**config.mk**
```make
export PLATFORM = asap7
export DESIGN_NAME = tx
export DESIGN_NICKNAME = d
export VERILOG_FILES = /design/src/rtl/tx.sv
export SDC_FILE = /design/constraint.sdc
export NUM_CORES = 1
export LEC_CHECK = 0
export ABC_AREA = 1
export CORE_MARGIN = 1
export CORE_UTILIZATION = 55
export CORNER = BC
export DETAILED_ROUTE_END_ITERATION = 7
export DONT_BUFFER_PORTS = 1
export MAX_ROUTING_LAYER = M5
export PLACE_DENSITY = 0.75
export SLEW_MARGIN = 30
export SYNTH_ARGS = -nofsm -noshare
export SYNTH_HDL_FRONTEND = slang
export SYNTH_SLANG_ARGS = --single-unit
```
**constraint.sdc**
```tcl
# times in ps, capacitances in fF
create_clock -name clk -period 540 [get_ports clk]
set_clock_uncertainty 20 [all_clocks]
set_input_delay 81 -clock clk [delete_from_list [all_inputs] [get_ports clk]]
set_output_delay 81 -clock clk [all_outputs]
set_load 10 [all_outputs]
```
**src/rtl/tx.sv**
```systemverilog
// Router output stage: streams a connected input buffer, flit by flit, onto a two-phase req/ack link.
// Optional macro TX_TIMEOUT_EN adds an ack-wait timeout that aborts the packet and sets a sticky err.
module tx #(
    parameter int ID             = 0,
    parameter int SUBID          = 0,
    parameter int SIZE           = 8,
    parameter int BUFF_BITS      = 3,
    parameter int TIMEOUT_CYCLES = 255
) (
    input  logic                 clk,
    input  logic                 reset,
    input  logic                 start_i,
    output logic                 busy_o,
    output logic                 done_o,
    output logic [BUFF_BITS-1:0] buf_addr_o,
    input  logic [SIZE-1:0]      buf_data_i,
    output logic                 ch_req_o,
    output logic [SIZE-1:0]      ch_flit_o,
    input  logic                 ch_ack_i,
    output logic [15:0]          sent_count_o,
    output logic                 err_o
);

    typedef enum logic [1:0] {IDLE, LOAD, SEND, WAIT} state_t;

    localparam logic [BUFF_BITS-1:0] LAST_IDX = '1;

    if (ID < 0 || SUBID < 0 || SIZE < 1 || BUFF_BITS < 1 || TIMEOUT_CYCLES < 1) begin : g_badParams
        $error("tx: illegal parameter value");
    end

    state_t               state_q, state_d;
    logic                 busy_q, busy_d;
    logic                 done_q, done_d;
    logic [BUFF_BITS-1:0] bufAddr_q, bufAddr_d;
    logic [BUFF_BITS-1:0] flitIdx_q, flitIdx_d;
    logic                 chReq_q, chReq_d;
    logic [SIZE-1:0]      chFlit_q, chFlit_d;
    logic [15:0]          sentCount_q, sentCount_d;
    logic                 ackOld_q;
    logic                 ack;
`ifdef TX_TIMEOUT_EN
    logic [15:0]          waitCnt_q, waitCnt_d;
    logic                 err_q, err_d;
`endif

    // Acks seen outside WAIT are simply absorbed by ackOld_q tracking the line.
    assign ack = ch_ack_i ^ ackOld_q;

    always_comb begin
        state_d     = state_q;
        busy_d      = busy_q;
        done_d      = 1'b0;
        bufAddr_d   = bufAddr_q;
        flitIdx_d   = flitIdx_q;
        chReq_d     = chReq_q;
        chFlit_d    = chFlit_q;
        sentCount_d = sentCount_q;
`ifdef TX_TIMEOUT_EN
        waitCnt_d   = waitCnt_q;
        err_d       = err_q;
`endif
        case (state_q)
            IDLE: begin
                if (start_i) begin
                    busy_d    = 1'b1;
                    flitIdx_d = '0;
                    bufAddr_d = '0;
                    state_d   = LOAD;
                end
            end
            LOAD: begin
                chFlit_d = buf_data_i;
                state_d  = SEND;
            end
            SEND: begin
                chReq_d = ~chReq_q;
`ifdef TX_TIMEOUT_EN
                waitCnt_d = '0;
`endif
                state_d = WAIT;
            end
            WAIT: begin
                if (ack) begin
                    if (flitIdx_q == LAST_IDX) begin
                        done_d      = 1'b1;
                        busy_d      = 1'b0;
                        sentCount_d = sentCount_q + 16'd1;
                        bufAddr_d   = '0;
                        state_d     = IDLE;
                    end else begin
                        flitIdx_d = flitIdx_q + 1'b1;
                        bufAddr_d = flitIdx_q + 1'b1;
                        state_d   = LOAD;
                    end
                end
`ifdef TX_TIMEOUT_EN
                // The cycle that would bring the counter to the limit aborts the packet.
                else if (waitCnt_q == 16'(TIMEOUT_CYCLES - 1)) begin
                    err_d     = 1'b1;
                    done_d    = 1'b1;
                    busy_d    = 1'b0;
                    bufAddr_d = '0;
                    state_d   = IDLE;
                end else begin
                    waitCnt_d = waitCnt_q + 16'd1;
                end
`endif
            end
            default: state_d = IDLE;
        endcase
    end

    always_ff @(posedge clk or posedge reset) begin
        if (reset) begin
            state_q     <= IDLE;
            busy_q      <= 1'b0;
            done_q      <= 1'b0;
            bufAddr_q   <= '0;
            flitIdx_q   <= '0;
            chReq_q     <= 1'b0;
            chFlit_q    <= '0;
            sentCount_q <= '0;
            ackOld_q    <= 1'b0;
`ifdef TX_TIMEOUT_EN
            waitCnt_q   <= '0;
            err_q       <= 1'b0;
`endif
        end else begin
            state_q     <= state_d;
            busy_q      <= busy_d;
            done_q      <= done_d;
            bufAddr_q   <= bufAddr_d;
            flitIdx_q   <= flitIdx_d;
            chReq_q     <= chReq_d;
            chFlit_q    <= chFlit_d;
            sentCount_q <= sentCount_d;
            ackOld_q    <= ch_ack_i;
`ifdef TX_TIMEOUT_EN
            waitCnt_q   <= waitCnt_d;
            err_q       <= err_d;
`endif
        end
    end

    assign busy_o       = busy_q;
    assign done_o       = done_q;
    assign buf_addr_o   = bufAddr_q;
    assign ch_req_o     = chReq_q;
    assign ch_flit_o    = chFlit_q;
    assign sent_count_o = sentCount_q;
`ifdef TX_TIMEOUT_EN
    assign err_o        = err_q;
`else
    assign err_o        = 1'b0;
`endif

endmodule

```
== After elaboration in Yosys (flattened, before gate mapping) ==
Index checks and enable logic that the tools add are counted.

* Equality and inequality tests: 8
* $add $sub $neg: 2
* Reductions and logical operators: 7
* Bitwise logic cells: 2
* Mux-type cells: 18

{| class="wikitable"
|+ Operators by type and width
! operator !! number
|-
| adder 16 x 1 -> 16 bit, second input constant || 1
|-
| 2-to-1 mux 3 bit || 5
|-
| case mux 3 bit (2 select lines) || 2
|-
| != test 2 bit, second input constant || 4
|-
| case mux 2 bit (4 select lines) || 1
|-
| AND reduction 4 bit || 2
|-
| 2-to-1 mux 1 bit || 7
|-
| AND reduction 3 bit || 2
|-
| == test 2 bit, second input constant || 2
|-
| 2-to-1 mux 2 bit || 2
|-
| adder 3 x 1 -> 3 bit, second input constant || 1
|-
| == test 3 bit, second input constant || 1
|-
| == test 2 x 1 -> 1 bit, second input constant || 1
|-
| logical NOT 2 bit || 1
|-
| case mux 1 bit (2 select lines) || 1
|-
| AND reduction 2 bit || 1
|-
| nonzero test 2 bit || 1
|-
| inverter 1 bit || 1
|-
| bitwise XOR 1 bit || 1
|}

* Word-level logic and storage cells: 46
* Bits in registers: 36
* Bits of input ports: 12

== Longest topological paths before layout ==
Gate-level depths: netlist of the first run.

* Word-level depth: 4
* Gate-level depth with buffers: 8

== Least setup slack after synthesis of the first run ==
OpenSTA, ideal clock, no wires.

* Path kind: register to register
* Start: reg sentCount_q[6], in the netlist sent_count_o[6]
* End: reg sentCount_q[7], in the netlist sent_count_o[7]
* Path buffers: 0
* Path slack: 325.0 ps
* Arrival time: 180.2 ps
* Cell stages (with the launch flop): 7
* Clock period less this slack: 215.0 ps
* Path through: DFFASRHQNx1 INVx1 NAND2x1 NOR2x1 INVx1 NOR2x1 XOR2x2

* Cells in the longest elaborated chain, start to end: 1

{| class="wikitable"
|+ RTL lines
! what !! RTL line !! text
|-
| from (decl) || 39 || <nowiki>logic [15:0] sentCount_q, sentCount_d;</nowiki>
|-
| from (signal assigned) || 137 || <nowiki>sentCount_q <= sentCount_d;</nowiki>
|-
| adder 16 x 1 -> 16 bit || 88 || <nowiki>sentCount_d = sentCount_q + 16'd1;</nowiki>
|}

No other way between the ends.
A chain may end at the register's enable or synchronous reset.

== Final worst setup path of the first run ==
* Start: reg sentCount_q[6], in the netlist sent_count_o[6]
* End: out sent_count_o[6]

{| class="wikitable"
|+ RTL lines
! what !! RTL line !! text
|-
| to (decl) || 20 || <nowiki>output logic [15:0] sent_count_o,</nowiki>
|}

No word-level cell between the ends.

==> impl_metrics.yaml, run 1 <==
setup_path:
  path_cells: "INVx1"
  critical_path.startpoint: "sent_count_o[6]$_DFFE_PP0P_"
  crit_path_max_incr_delay_ps: 58
  crit_type: "flip-flop to primary output"
  slowest_stage: "DFFASRHQNx1"
  end_kind: "primary output"
  start_kind: "flip-flop"
  r2r-start: "state_q[1]$_DFFE_PP0P_"
  critical-path-top-delay-family: "flip-flops"
  worstPathArrival_ps: 142
  required_ps: 439
  cp_max_fo: 4
  cp_num_buf_inv: 1
clock_network:
  clock_sinks: 36
  cts_hold_buf: 0
  cts_max_level: 2
  cts_tree: "built"
  cts_resized: 0
  cts_buffers: 5
  cts-root-buf: "BUFx2"
  cts_setup_buffers: 0
  cts.path.max_buffers: 2
  clkLatencyLatePin_ps: 38
  path_clk_slew_ps: 22
timing:
  drv_slew: 0
  setup_viol_count_final: 0
  min_period_ps: 243
  finalWorstSetupSlack_ps: 297
  finalHoldViolations: 0
  rsz0062_at_grt: "no"
  slew_headroom_pct: 74.8
  tns_ps: 0
  period_share_pct: 45.0
  worst_pin_slew_ps: 80.5
  fmax_mhz: 4120
synthesis:
  synth_cells: 202
  synth-simple-area-share_pct: 27.4
  synth_comb_area_leader: "simple AND/OR/NAND/NOR gates"
  ys_warn_count: 1
  post_synth_num_cell_types: 25
  ys_ff_latch: 36
  syn_avg_cell_area_um2: 0.142
  synth_compound_area_share_pct: 9.83
  synth_fa_ha_area_share_pct: 0
  synth_area_um2: 28.8
  synth_xor_area_share_pct: 6.28
  ys_seq_area_share_pct: 47.4
power_and_ir_drop:
  p_clk_share_pct: 17.8
  peakVddDrop_uv: 2000
  swShare_pct: 47.8
  intPower_w: 0.000180
  switching_power_w: 0.000165
  combPwrFrac_pct: 44.8
  power_leakage_nw: 14.8
  share_seq_of_total_power_pct: 37.5
  p_per_area_nw_per_um2: 10700
finish:
  area_delta_synth_final_pct: 12.1
  drive_above_1_share_pct: 14.1
  fin_nets: 253
  finalCoreUtilization_pct: 64.0
  nFillCells: 286
  num_antenna_cells: 0
route:
  drcViolationCount: 0
  wl_um: 427
  vias_per_cell: 5.67
  dr.pass1.iters: 2
  drtAntennaViolNets: 0
  drt_iter0_drc: 12
  routedWlPerCell_um: 1.46
  via_count: 1660
min_path:
  hp-start: "ch_ack_i"
  min_path_type: "primary input to flip-flop"
placement:
  place_ws_ps: 302
  place_hpwl_um: 337
  portBuffers: 0
  gp_congestion: 0.591
die:
  core_um2: 50.4
  die_w_um: 9.23
  ios: 43
  fp-row-count: 26
  die_area_um2: 85.2
  die_y_um: 9.23
  start_util_pct: 57.1
status:
  status: "completed"
global_route:
  grt_overflow_total: 0
  grt_max_degree: 37
  grt_use_total_pct: 8.67
  grt_pass1_wl_um: 716
  grt_pass1_vias: 1603
flow_run:
  drv_cap: 0
## worst reg2reg max path, delay by kind of cell (launching register included)
family,cells,stage delay (ps)
DFF,1,77
xor gates and xnor gates,1,27
and+or+nand+nor,3,85
AOI/OAI and AO/OA,1,19
## metrics by stage
step	power, W	hold slack [ps]	instance area [um2]	std cells
CTS	0.000344	8.18	31.9	291
global route	0.000355	5.96	32.3	293
global placement	0.000285	18.6	31.2	284
finish	0.000344	8.93	32.3	293
floorplan	0.000281	17.1	30.3	237
detailed placement	0.000285	19.0	31.2	284
## final timing paths
check | end | slack (ps) | cells past startpoint
worst min-delay path | ackOld_q$_DFF_PP0_ | 9 | 0
worst max-delay path | sent_count_o[6] | 297 | 1
min in group asynchronous | sent_count_o[9]$_DFFE_PP0P_ | 21 | 1
max in group asynchronous | state_q[1]$_DFFE_PP0P_ | 424 | 2
worst max register to register | sent_count_o[12]$_DFFE_PP0P_ | 300 | 5
worst min register to register | buf_addr_o[1]$_DFFE_PP0P_ | 19 | 1
## sequential cells by signal, indices dropped and copies added (netlist names)
name,flops
busy_o,1
ch_flit_o,8
buf_addr_o,3
state_q,2
sent_count_o,16
ch_req_o,1
done_o,1
ackOld_q,1
flitIdx_q,3
## layout by cell type, fill, tap and decap left out
| cell | synthesis | routed |
|---|---|---|
| NOR3x1 | 1 | 1 |
| NAND2x1 | 19 | 19 |
| AND2x2 | 7 | 7 |
| TIELOx1 | 1 | 1 |
| NAND2x2 | 2 | 2 |
| AOI22x1 | 1 | 1 |
| NOR2x1 | 28 | 28 |
| TIEHIx1 | 1 | 36 |
| OAI21x1 | 8 | 8 |
| INVx2 | 1 | 1 |
| AND3x1 | 12 | 12 |
| AOI21x1 | 5 | 5 |
| OA21x2 | 2 | 2 |
| INVx1 | 42 | 42 |
| XOR2x2 | 7 | 7 |
| BUFx2 | 3 | 5 |
| BUFx6f | 1 | 1 |
| XNOR2x2 | 1 | 1 |
| NAND3x2 | 2 | 2 |
| NOR2x2 | 3 | 3 |
| DFFASRHQNx1 | 36 | 36 |
| NAND3x1 | 4 | 4 |
| AO21x1 | 11 | 11 |
| BUFx8 | 0 | 2 |
| XOR2x1 | 3 | 3 |
| BUFx10 | 0 | 1 |
## cell usage after synthesis
cell type / instances / area share [%]
AND2x2: 7 / 2.1
AND3x1: 12 / 3.6
AO21x1: 11 / 3.3
AOI21x1: 5 / 2.0
AOI22x1: 1 / 0.51
BUFx12f: 1 / 0.91
BUFx2: 3 / 0.76
BUFx6f: 1 / 0.51
DFFASRHQNx1: 36 / 47
INVx1: 42 / 6.4
INVx2: 1 / 0.20
NAND2x1: 19 / 5.8
NAND2x2: 2 / 1.0
NAND3x1: 4 / 2.2
NAND3x2: 2 / 2.0
NOR2x1: 28 / 8.5
NOR2x2: 3 / 1.5
NOR3x1: 1 / 0.56
OA21x2: 2 / 0.71
OAI21x1: 8 / 3.2
TIEHIx1: 1 / 0.15
TIELOx1: 1 / 0.15
XNOR2x2: 1 / 0.56
XOR2x1: 3 / 1.8
XOR2x2: 7 / 3.9
## kinds of logic after synthesis
family	Yosys count
AND/OR/NAND/NOR	78
buffers and inverters	48
flip-flops	36
AO/OA/AOI/OAI	27
XOR/XNOR	11
other	2
## power by group through the flow
stage                     clock (W)  sequential [W]  combinational (W)
after global placement            0        0.000132           0.000153
after CTS                 0.0000611        0.000129           0.000154
final                     0.0000611        0.000129           0.000154
after global routing      0.0000639        0.000131           0.000160
after detailed placement          0        0.000132           0.000153
after floorplan                   0        0.000125           0.000155
## cell type report
| class | instances | area [um2] | share of cell area, % |
|---|---|---|---|
| Inverter | 43 | 1.90 | 5.87 |
| Clock buffer | 7 | 0.714 | 2.21 |
| Timing Repair Buffer | 2 | 0.350 | 1.08 |
| Tie cell | 37 | 1.62 | 5.02 |
| Tap cell | 52 | 1.52 | 4.70 |
| Multi-Input combinational cell | 116 | 12.5 | 38.8 |
| Sequential cell | 36 | 13.6 | 42.3 |
## layer usage
layer  vias up  global-route usage, %  wire length (um)
M1         635                      -                 -
M2         904                   14.9               163
M3          91                   12.6               204
M4          30                   2.43                36
M5           0                   2.93                23
M6           0                      -                 0
M7           -                      -                 0
(Power assumes the default switching activity.)
==> inputs of run 2 (changes only) <==
--- a/config.mk
+++ b/config.mk
@@ -5,7 +5,7 @@
 export SDC_FILE = /design/constraint.sdc
 export NUM_CORES = 1
 export LEC_CHECK = 0
-export ABC_AREA = 1
+export ABC_AREA = 0
 export CORE_MARGIN = 1
 export CORE_UTILIZATION = 55
 export CORNER = BC
==> constraint.sdc (replaced) <==
# times in ps, capacitances in fF
create_clock -name clk -period 235 [get_ports clk]
set_clock_uncertainty 20 [all_clocks]
set_input_delay 35.25 -clock clk [delete_from_list [all_inputs] [get_ports clk]]
set_output_delay 35.25 -clock clk [all_outputs]
set_load 10 [all_outputs]
==> run 2 against run 1 <==
Setup slack worse by 290 ps. Count of clock-buffer cells in the layout is 1 lower. Die area is 10% lower. Register-to-register slack worse by 290 ps. Highest routed layer unchanged. Critical path type is now flip-flop to flip-flop.
==> impl_metrics.yaml, run 2 <==
status:
  status: "completed"
route:
  drtAntennaViolNets: 0
  vias_per_cell: 5.73
  wl_um: 426
  routedWlPerCell_um: 1.47
  drcViolationCount: 0
  dr.pass1.iters: 2
  drt_iter0_drc: 36
  via_count: 1656
die:
  fp-row-count: 24
  die_y_um: 8.75
  start_util_pct: 57.7
  die_w_um: 8.75
  die_area_um2: 76.5
  core_um2: 43.4
  ios: 43
clock_network:
  clkLatencyLatePin_ps: 38
  cts_tree: "built"
  cts.path.max_buffers: 2
  cts_setup_buffers: 0
  cts_max_level: 2
  cts_buffers: 5
  clock_sinks: 36
  cts-root-buf: "BUFx2"
  path_clk_slew_ps: 24
  cts_resized: 0
global_route:
  grt_pass1_wl_um: 705
  grt_overflow_total: 0
  grt_max_degree: 37
  grt_pass1_vias: 1560
  grt_use_total_pct: 9.43
synthesis:
  synthArstFlopShare_pct: 100
  synth_area_um2: 25.0
  synth_area_leader_cell: "DFFASRHQNx1"
  ys_warn_count: 1
  synth.area.top_cells: "DFFASRHQNx1, INVx1, XNOR2x2"
  synth_cells: 164
  ys_seq_area_share_pct: 54.5
  synth.top_cell.area_share_pct: 54.5
  ys.flop_type: "DFFASRHQNx1"
  syn_avg_cell_area_um2: 0.153
  post_synth_num_cell_types: 21
  ys_ff_latch: 36
  yosys-top-cells-count: "DFFASRHQNx1, INVx1"
setup_path:
  required_ps: 239
  crit_type: "flip-flop to flip-flop"
  critical_path.startpoint: "sent_count_o[0]$_DFFE_PP0P_"
  start_kind: "flip-flop"
  worstPathArrival_ps: 231
  reg2reg_depth: 4
  end_kind: "flip-flop"
  r2r_slack_ps: 9
  r2r-end: "sent_count_o[13]$_DFFE_PP0P_"
  cp_max_fo: 11
  r2r-start: "sent_count_o[0]$_DFFE_PP0P_"
power_and_ir_drop:
  power_leakage_nw: 14.1
  p_per_area_nw_per_um2: 36100
  peakVddDrop_uv: 6830
  power_w: 0.00113
finish:
  num_antenna_cells: 0
  drive_above_1_share_pct: 32.0
  final_common_cell: "BUFx2"
  area_delta_synth_final_pct: 24.5
  fin_nets: 253
  largest_reg_flops: 16
  final_cell_mix: "BUFx2, INVx1, DFFASRHQNx1, TIEHIx1"
timing:
  drv_slew: 0
  min_period_ps: 226
  tns_ps: 0
  setup_viol_count_final: 0
  period_share_pct: 96.4
  rsz0062_at_grt: "no"
  worst_pin_slew_ps: 76.8
  finalHoldViolations: 0
  finalWorstSetupSlack_ps: 8.56
  slew_headroom_pct: 76.0
  fmax_mhz: 4420
flow_run:
  drv_cap: 0
placement:
  portBuffers: 0
  place_ws_ps: 13.5
  gp_congestion: 0.579
  place_hpwl_um: 307
min_path:
  holdPathEnd: "buf_addr_o[1]$_DFFE_PP0P_"
  hp-start: "ch_ack_i"
  min_path_cells: 3
  min_path_type: "primary input to flip-flop"
-- run 2: cell type report --
class                   count  area, um2
tie cells                  37       1.62
clock buffers               6      0.598
inverters                  36       1.57
clock inverters             1     0.0875
repair buffers             41       3.11
fillers                   225       12.2
well taps                  48       1.40
multi-input cells          84       9.14
flip-flops and latches     36       13.6
-- run 2: how the worst max path moves through the flow --
stage,depth (start not counted),slack (ps),to
2_1_floorplan,5,22,sent_count_o[13]$_DFFE_PP0P_
3_3_place_gp,4,18,sent_count_o[8]$_DFFE_PP0P_
3_5_place_dp,4,14,sent_count_o[13]$_DFFE_PP0P_
4_1_cts,4,9,sent_count_o[13]$_DFFE_PP0P_
5_1_grt,4,4,sent_count_o[13]$_DFFE_PP0P_
6_report,4,9,sent_count_o[13]$_DFFE_PP0P_
-- run 2: power by group --
| group | leakage [nW] | internal, W | switching (W) |
|---|---|---|---|
| logic | 9.28 | 0.000215 | 0.000401 |
| clock network | 0.511 | 0.0000602 | 0.0000782 |
| registers | 4.28 | 0.000324 | 0.0000461 |
-- run 2: kinds of logic after synthesis --
family / share of synthesized area [%]
buffers and inverters: 8.62
flip-flops: 54.5
AND/OR/NAND/NOR: 13.2
AO/OA/AOI/OAI: 14.1
XOR/XNOR: 9.20
other: 0.349
-- run 2: repair_timing --
action                                  4_1_cts  5_1_grt
hold endpoints to repair                     47        3
endpoints found under the setup margin        0        0
hold buffers                                 30        3
-- run 2: layer usage --
layer	track usage [%]	wire (um)	vias to the layer above
M7	-	0	-
M4	2.73	41	31
M2	15.2	146	895
M1	-	-	626
M6	-	0	0
M3	14.3	210	104
M5	3.31	28	0
-- run 2: through the flow --
stage / instance area (um2) / utilization, % / hold WS [ps] / std cells
after floorplan: 26.6 / - / 5.28 / 199
after global placement: 28.1 / 64.7 / 5.42 / 249
after detailed placement: 28.1 / 64.7 / 5.40 / 249
after CTS: 31.0 / 71.3 / 0.0165 / 286
after global routing: 31.2 / 71.8 / 4.04 / 289
final: 31.2 / 71.8 / 4.86 / 289
-- run 2: critical path, cell delays in order, from the launching register on --
cell,delay (ps)
DFFASRHQNx1,56
OR4x1,34
OR4x1,50
OR4x1,39
XNOR2x1,11
==> inputs of run 3 (changes only) <==
--- a/config.mk
+++ b/config.mk
@@ -9,6 +9,7 @@
 export CORE_MARGIN = 1
 export CORE_UTILIZATION = 55
 export CORNER = BC
+export CTS_BUF_LIST = BUFx16f_ASAP7_75t_R
 export DETAILED_ROUTE_END_ITERATION = 7
 export DONT_BUFFER_PORTS = 1
 export MAX_ROUTING_LAYER = M5
==> run 3 against run 2 <==
Die area unchanged. Worst hold slack got worse by 0.85 ps. Combinational power decreased by 3%. Total power increased by 13%. Global-route usage decreased by 0.40 points. Sequential share of layout area decreased by 0.37 points. Routed wire length decreased by 1.9%. Highest routed layer unchanged. Final area increased by 0.84%. Sequential power increased by 1%. Register-to-register slack improved by 2 ps. Setup slack improved by 1.6 ps.
==> impl_metrics.yaml, run 3 (same netlist as run 2, synthesis figures left out) <==
placement:
  portBuffers: 0
  place_hpwl_um: 307
  gp_congestion: 0.579
route:
  drt-m2-wl_um: 150
  drcViolationCount: 0
  wl_um: 418
  dr.pass1.iters: 5
  m4_length_um: 40
  via_count: 1567
  drt_iter0_drc: 17
  wl_m3_um: 204
  vias_per_cell: 5.64
  routedWlPerCell_um: 1.50
  drtAntennaViolNets: 0
die:
  die_w_um: 8.75
  die_area_um2: 76.5
  start_util_pct: 57.7
  die_y_um: 8.75
  ios: 43
  core_um2: 43.4
  fp-row-count: 24
setup_path:
  crit_type: "flip-flop to flip-flop"
  critical_path.startpoint: "sent_count_o[0]$_DFFE_PP0P_"
  crit_path_max_incr_delay_ps: 52
  end_kind: "flip-flop"
  required_ps: 230
  r2r_slack_ps: 10
  crit_path_end: "sent_count_o[13]$_DFFE_PP0P_"
  r2r-start: "sent_count_o[0]$_DFFE_PP0P_"
  reg2reg_depth: 4
  cp.depth: 4
  start_kind: "flip-flop"
  cpMostUsedCell: "OR4x1"
  path_cells: "OR4x1, OR4x1, OR4x1, XNOR2x1"
  critical-path-top-delay-family: "simple AND/OR/NAND/NOR gates"
  cp_max_fo: 11
  r2r-end: "sent_count_o[13]$_DFFE_PP0P_"
  worstPathArrival_ps: 220
  slowest_stage: "DFFASRHQNx1"
  cp_num_buf_inv: 0
clock_network:
  clock_sinks: 36
  cts.path.max_buffers: 2
  cts_buffers: 5
  cts_tree: "built"
  path_clk_slew_ps: 8
  clkLatencyLatePin_ps: 31
  cts_max_level: 2
  cts-root-buf: "BUFx16f"
  cts_setup_buffers: 0
global_route:
  grt_pass1_wl_um: 682
  grt_pass1_vias: 1482
  grt_overflow_total: 0
  grt_use_total_pct: 9.03
  grt_max_degree: 37
timing:
  drv_slew: 0
  tns_ps: 0
  setup_viol_count_final: 0
  worst_pin_slew_ps: 77.5
  min_period_ps: 225
  finalHoldViolations: 0
  slew_headroom_pct: 75.8
  fmax_mhz: 4450
  period_share_pct: 95.7
  rsz0062_at_grt: "no"
flow_run:
  drv_cap: 0
finish:
  nFillCells: 225
  multi_input_area_um2: 9.14
  largest_reg_flops: 16
  fin_nets: 242
  drive_above_1_share_pct: 28.7
  num_antenna_cells: 0
  final_cell_mix: "INVx1, DFFASRHQNx1, TIEHIx1"
  area_delta_synth_final_pct: 25.6
  ff_latch_area_um2: 13.6
  finalCoreUtilization_pct: 72.4
power_and_ir_drop:
  p_per_area_nw_per_um2: 40300
  power_leakage_nw: 14.8
  peakVddDrop_uv: 9070
status:
  status: "completed"
min_path:
  min_path_type: "primary input to flip-flop"
## run 3: cell types whose count changed in the layout (fill, tap and decap cells not counted)
cell and change:
BUFx16f +5, BUFx2 -16, BUFx12 -1, INVx2 +1
## run 3: timing repair
action,in CTS,in global routing
resized for setup,0,0
hold endpoints to repair,10,8
hold buffers,18,4
## run 3: layout make-up
class	count	area share, %
Multi-Input combinational cell	84	29.1
Tap cell	48	4.45
Tie cell	37	5.15
Sequential cell	36	43.4
Clock inverter	2	0.464
Clock buffer	5	5.10
Timing Repair Buffer	30	7.33
Inverter	36	5.01
## run 3: how the worst min path moves through the flow
stage | startpoint | to | slack [ps] | cells after the start
final | start_i | busy_o$_DFFE_PP0P_ | 4 | 2
after global routing | start_i | busy_o$_DFFE_PP0P_ | 4 | 2
after CTS | buf_data_i[1] | ch_flit_o[1]$_DFFE_PP0P_ | 0.03 | 2
after detailed placement | ch_ack_i | ackOld_q$_DFF_PP0_ | 5 | 0
after global placement | ch_ack_i | ackOld_q$_DFF_PP0_ | 5 | 0
after floorplan | ch_ack_i | ackOld_q$_DFF_PP0_ | 5 | 0
## run 3: power by group
group | leakage, nW | switching [W] | internal [W] | total, W
clock | 1.73 | 0.0000973 | 0.000197 | 0.000295
combinational | 8.77 | 0.000396 | 0.000203 | 0.000599
sequential | 4.28 | 0.0000463 | 0.000328 | 0.000374
## run 3: metal layers
layer | vias up | part of all wire, % | track usage [%]
M7 | - | 0 | -
M6 | 0 | 0 | -
M5 | 0 | 5.3 | 2.86
M4 | 31 | 9.6 | 2.68
M3 | 111 | 49 | 13.3
M2 | 822 | 36 | 15.2
M1 | 603 | - | -
## run 3: metrics by stage
| stage | hold slack, ps | std cells | setup slack, ps | total power (W) | cell area, um2 |
|---|---|---|---|---|---|
| global placement | 5.42 | 249 | 17.7 | 0.000938 | 28.1 |
| global route | 3.79 | 278 | 5.29 | 0.00130 | 31.4 |
| detailed placement | 5.40 | 249 | 13.5 | 0.000943 | 28.1 |
| CTS | 0.0334 | 274 | 11.4 | 0.00127 | 31.1 |
| floorplan | 5.28 | 199 | 22.5 | 0.000899 | 26.6 |
| finish | 4.02 | 278 | 10.1 | 0.00127 | 31.4 |
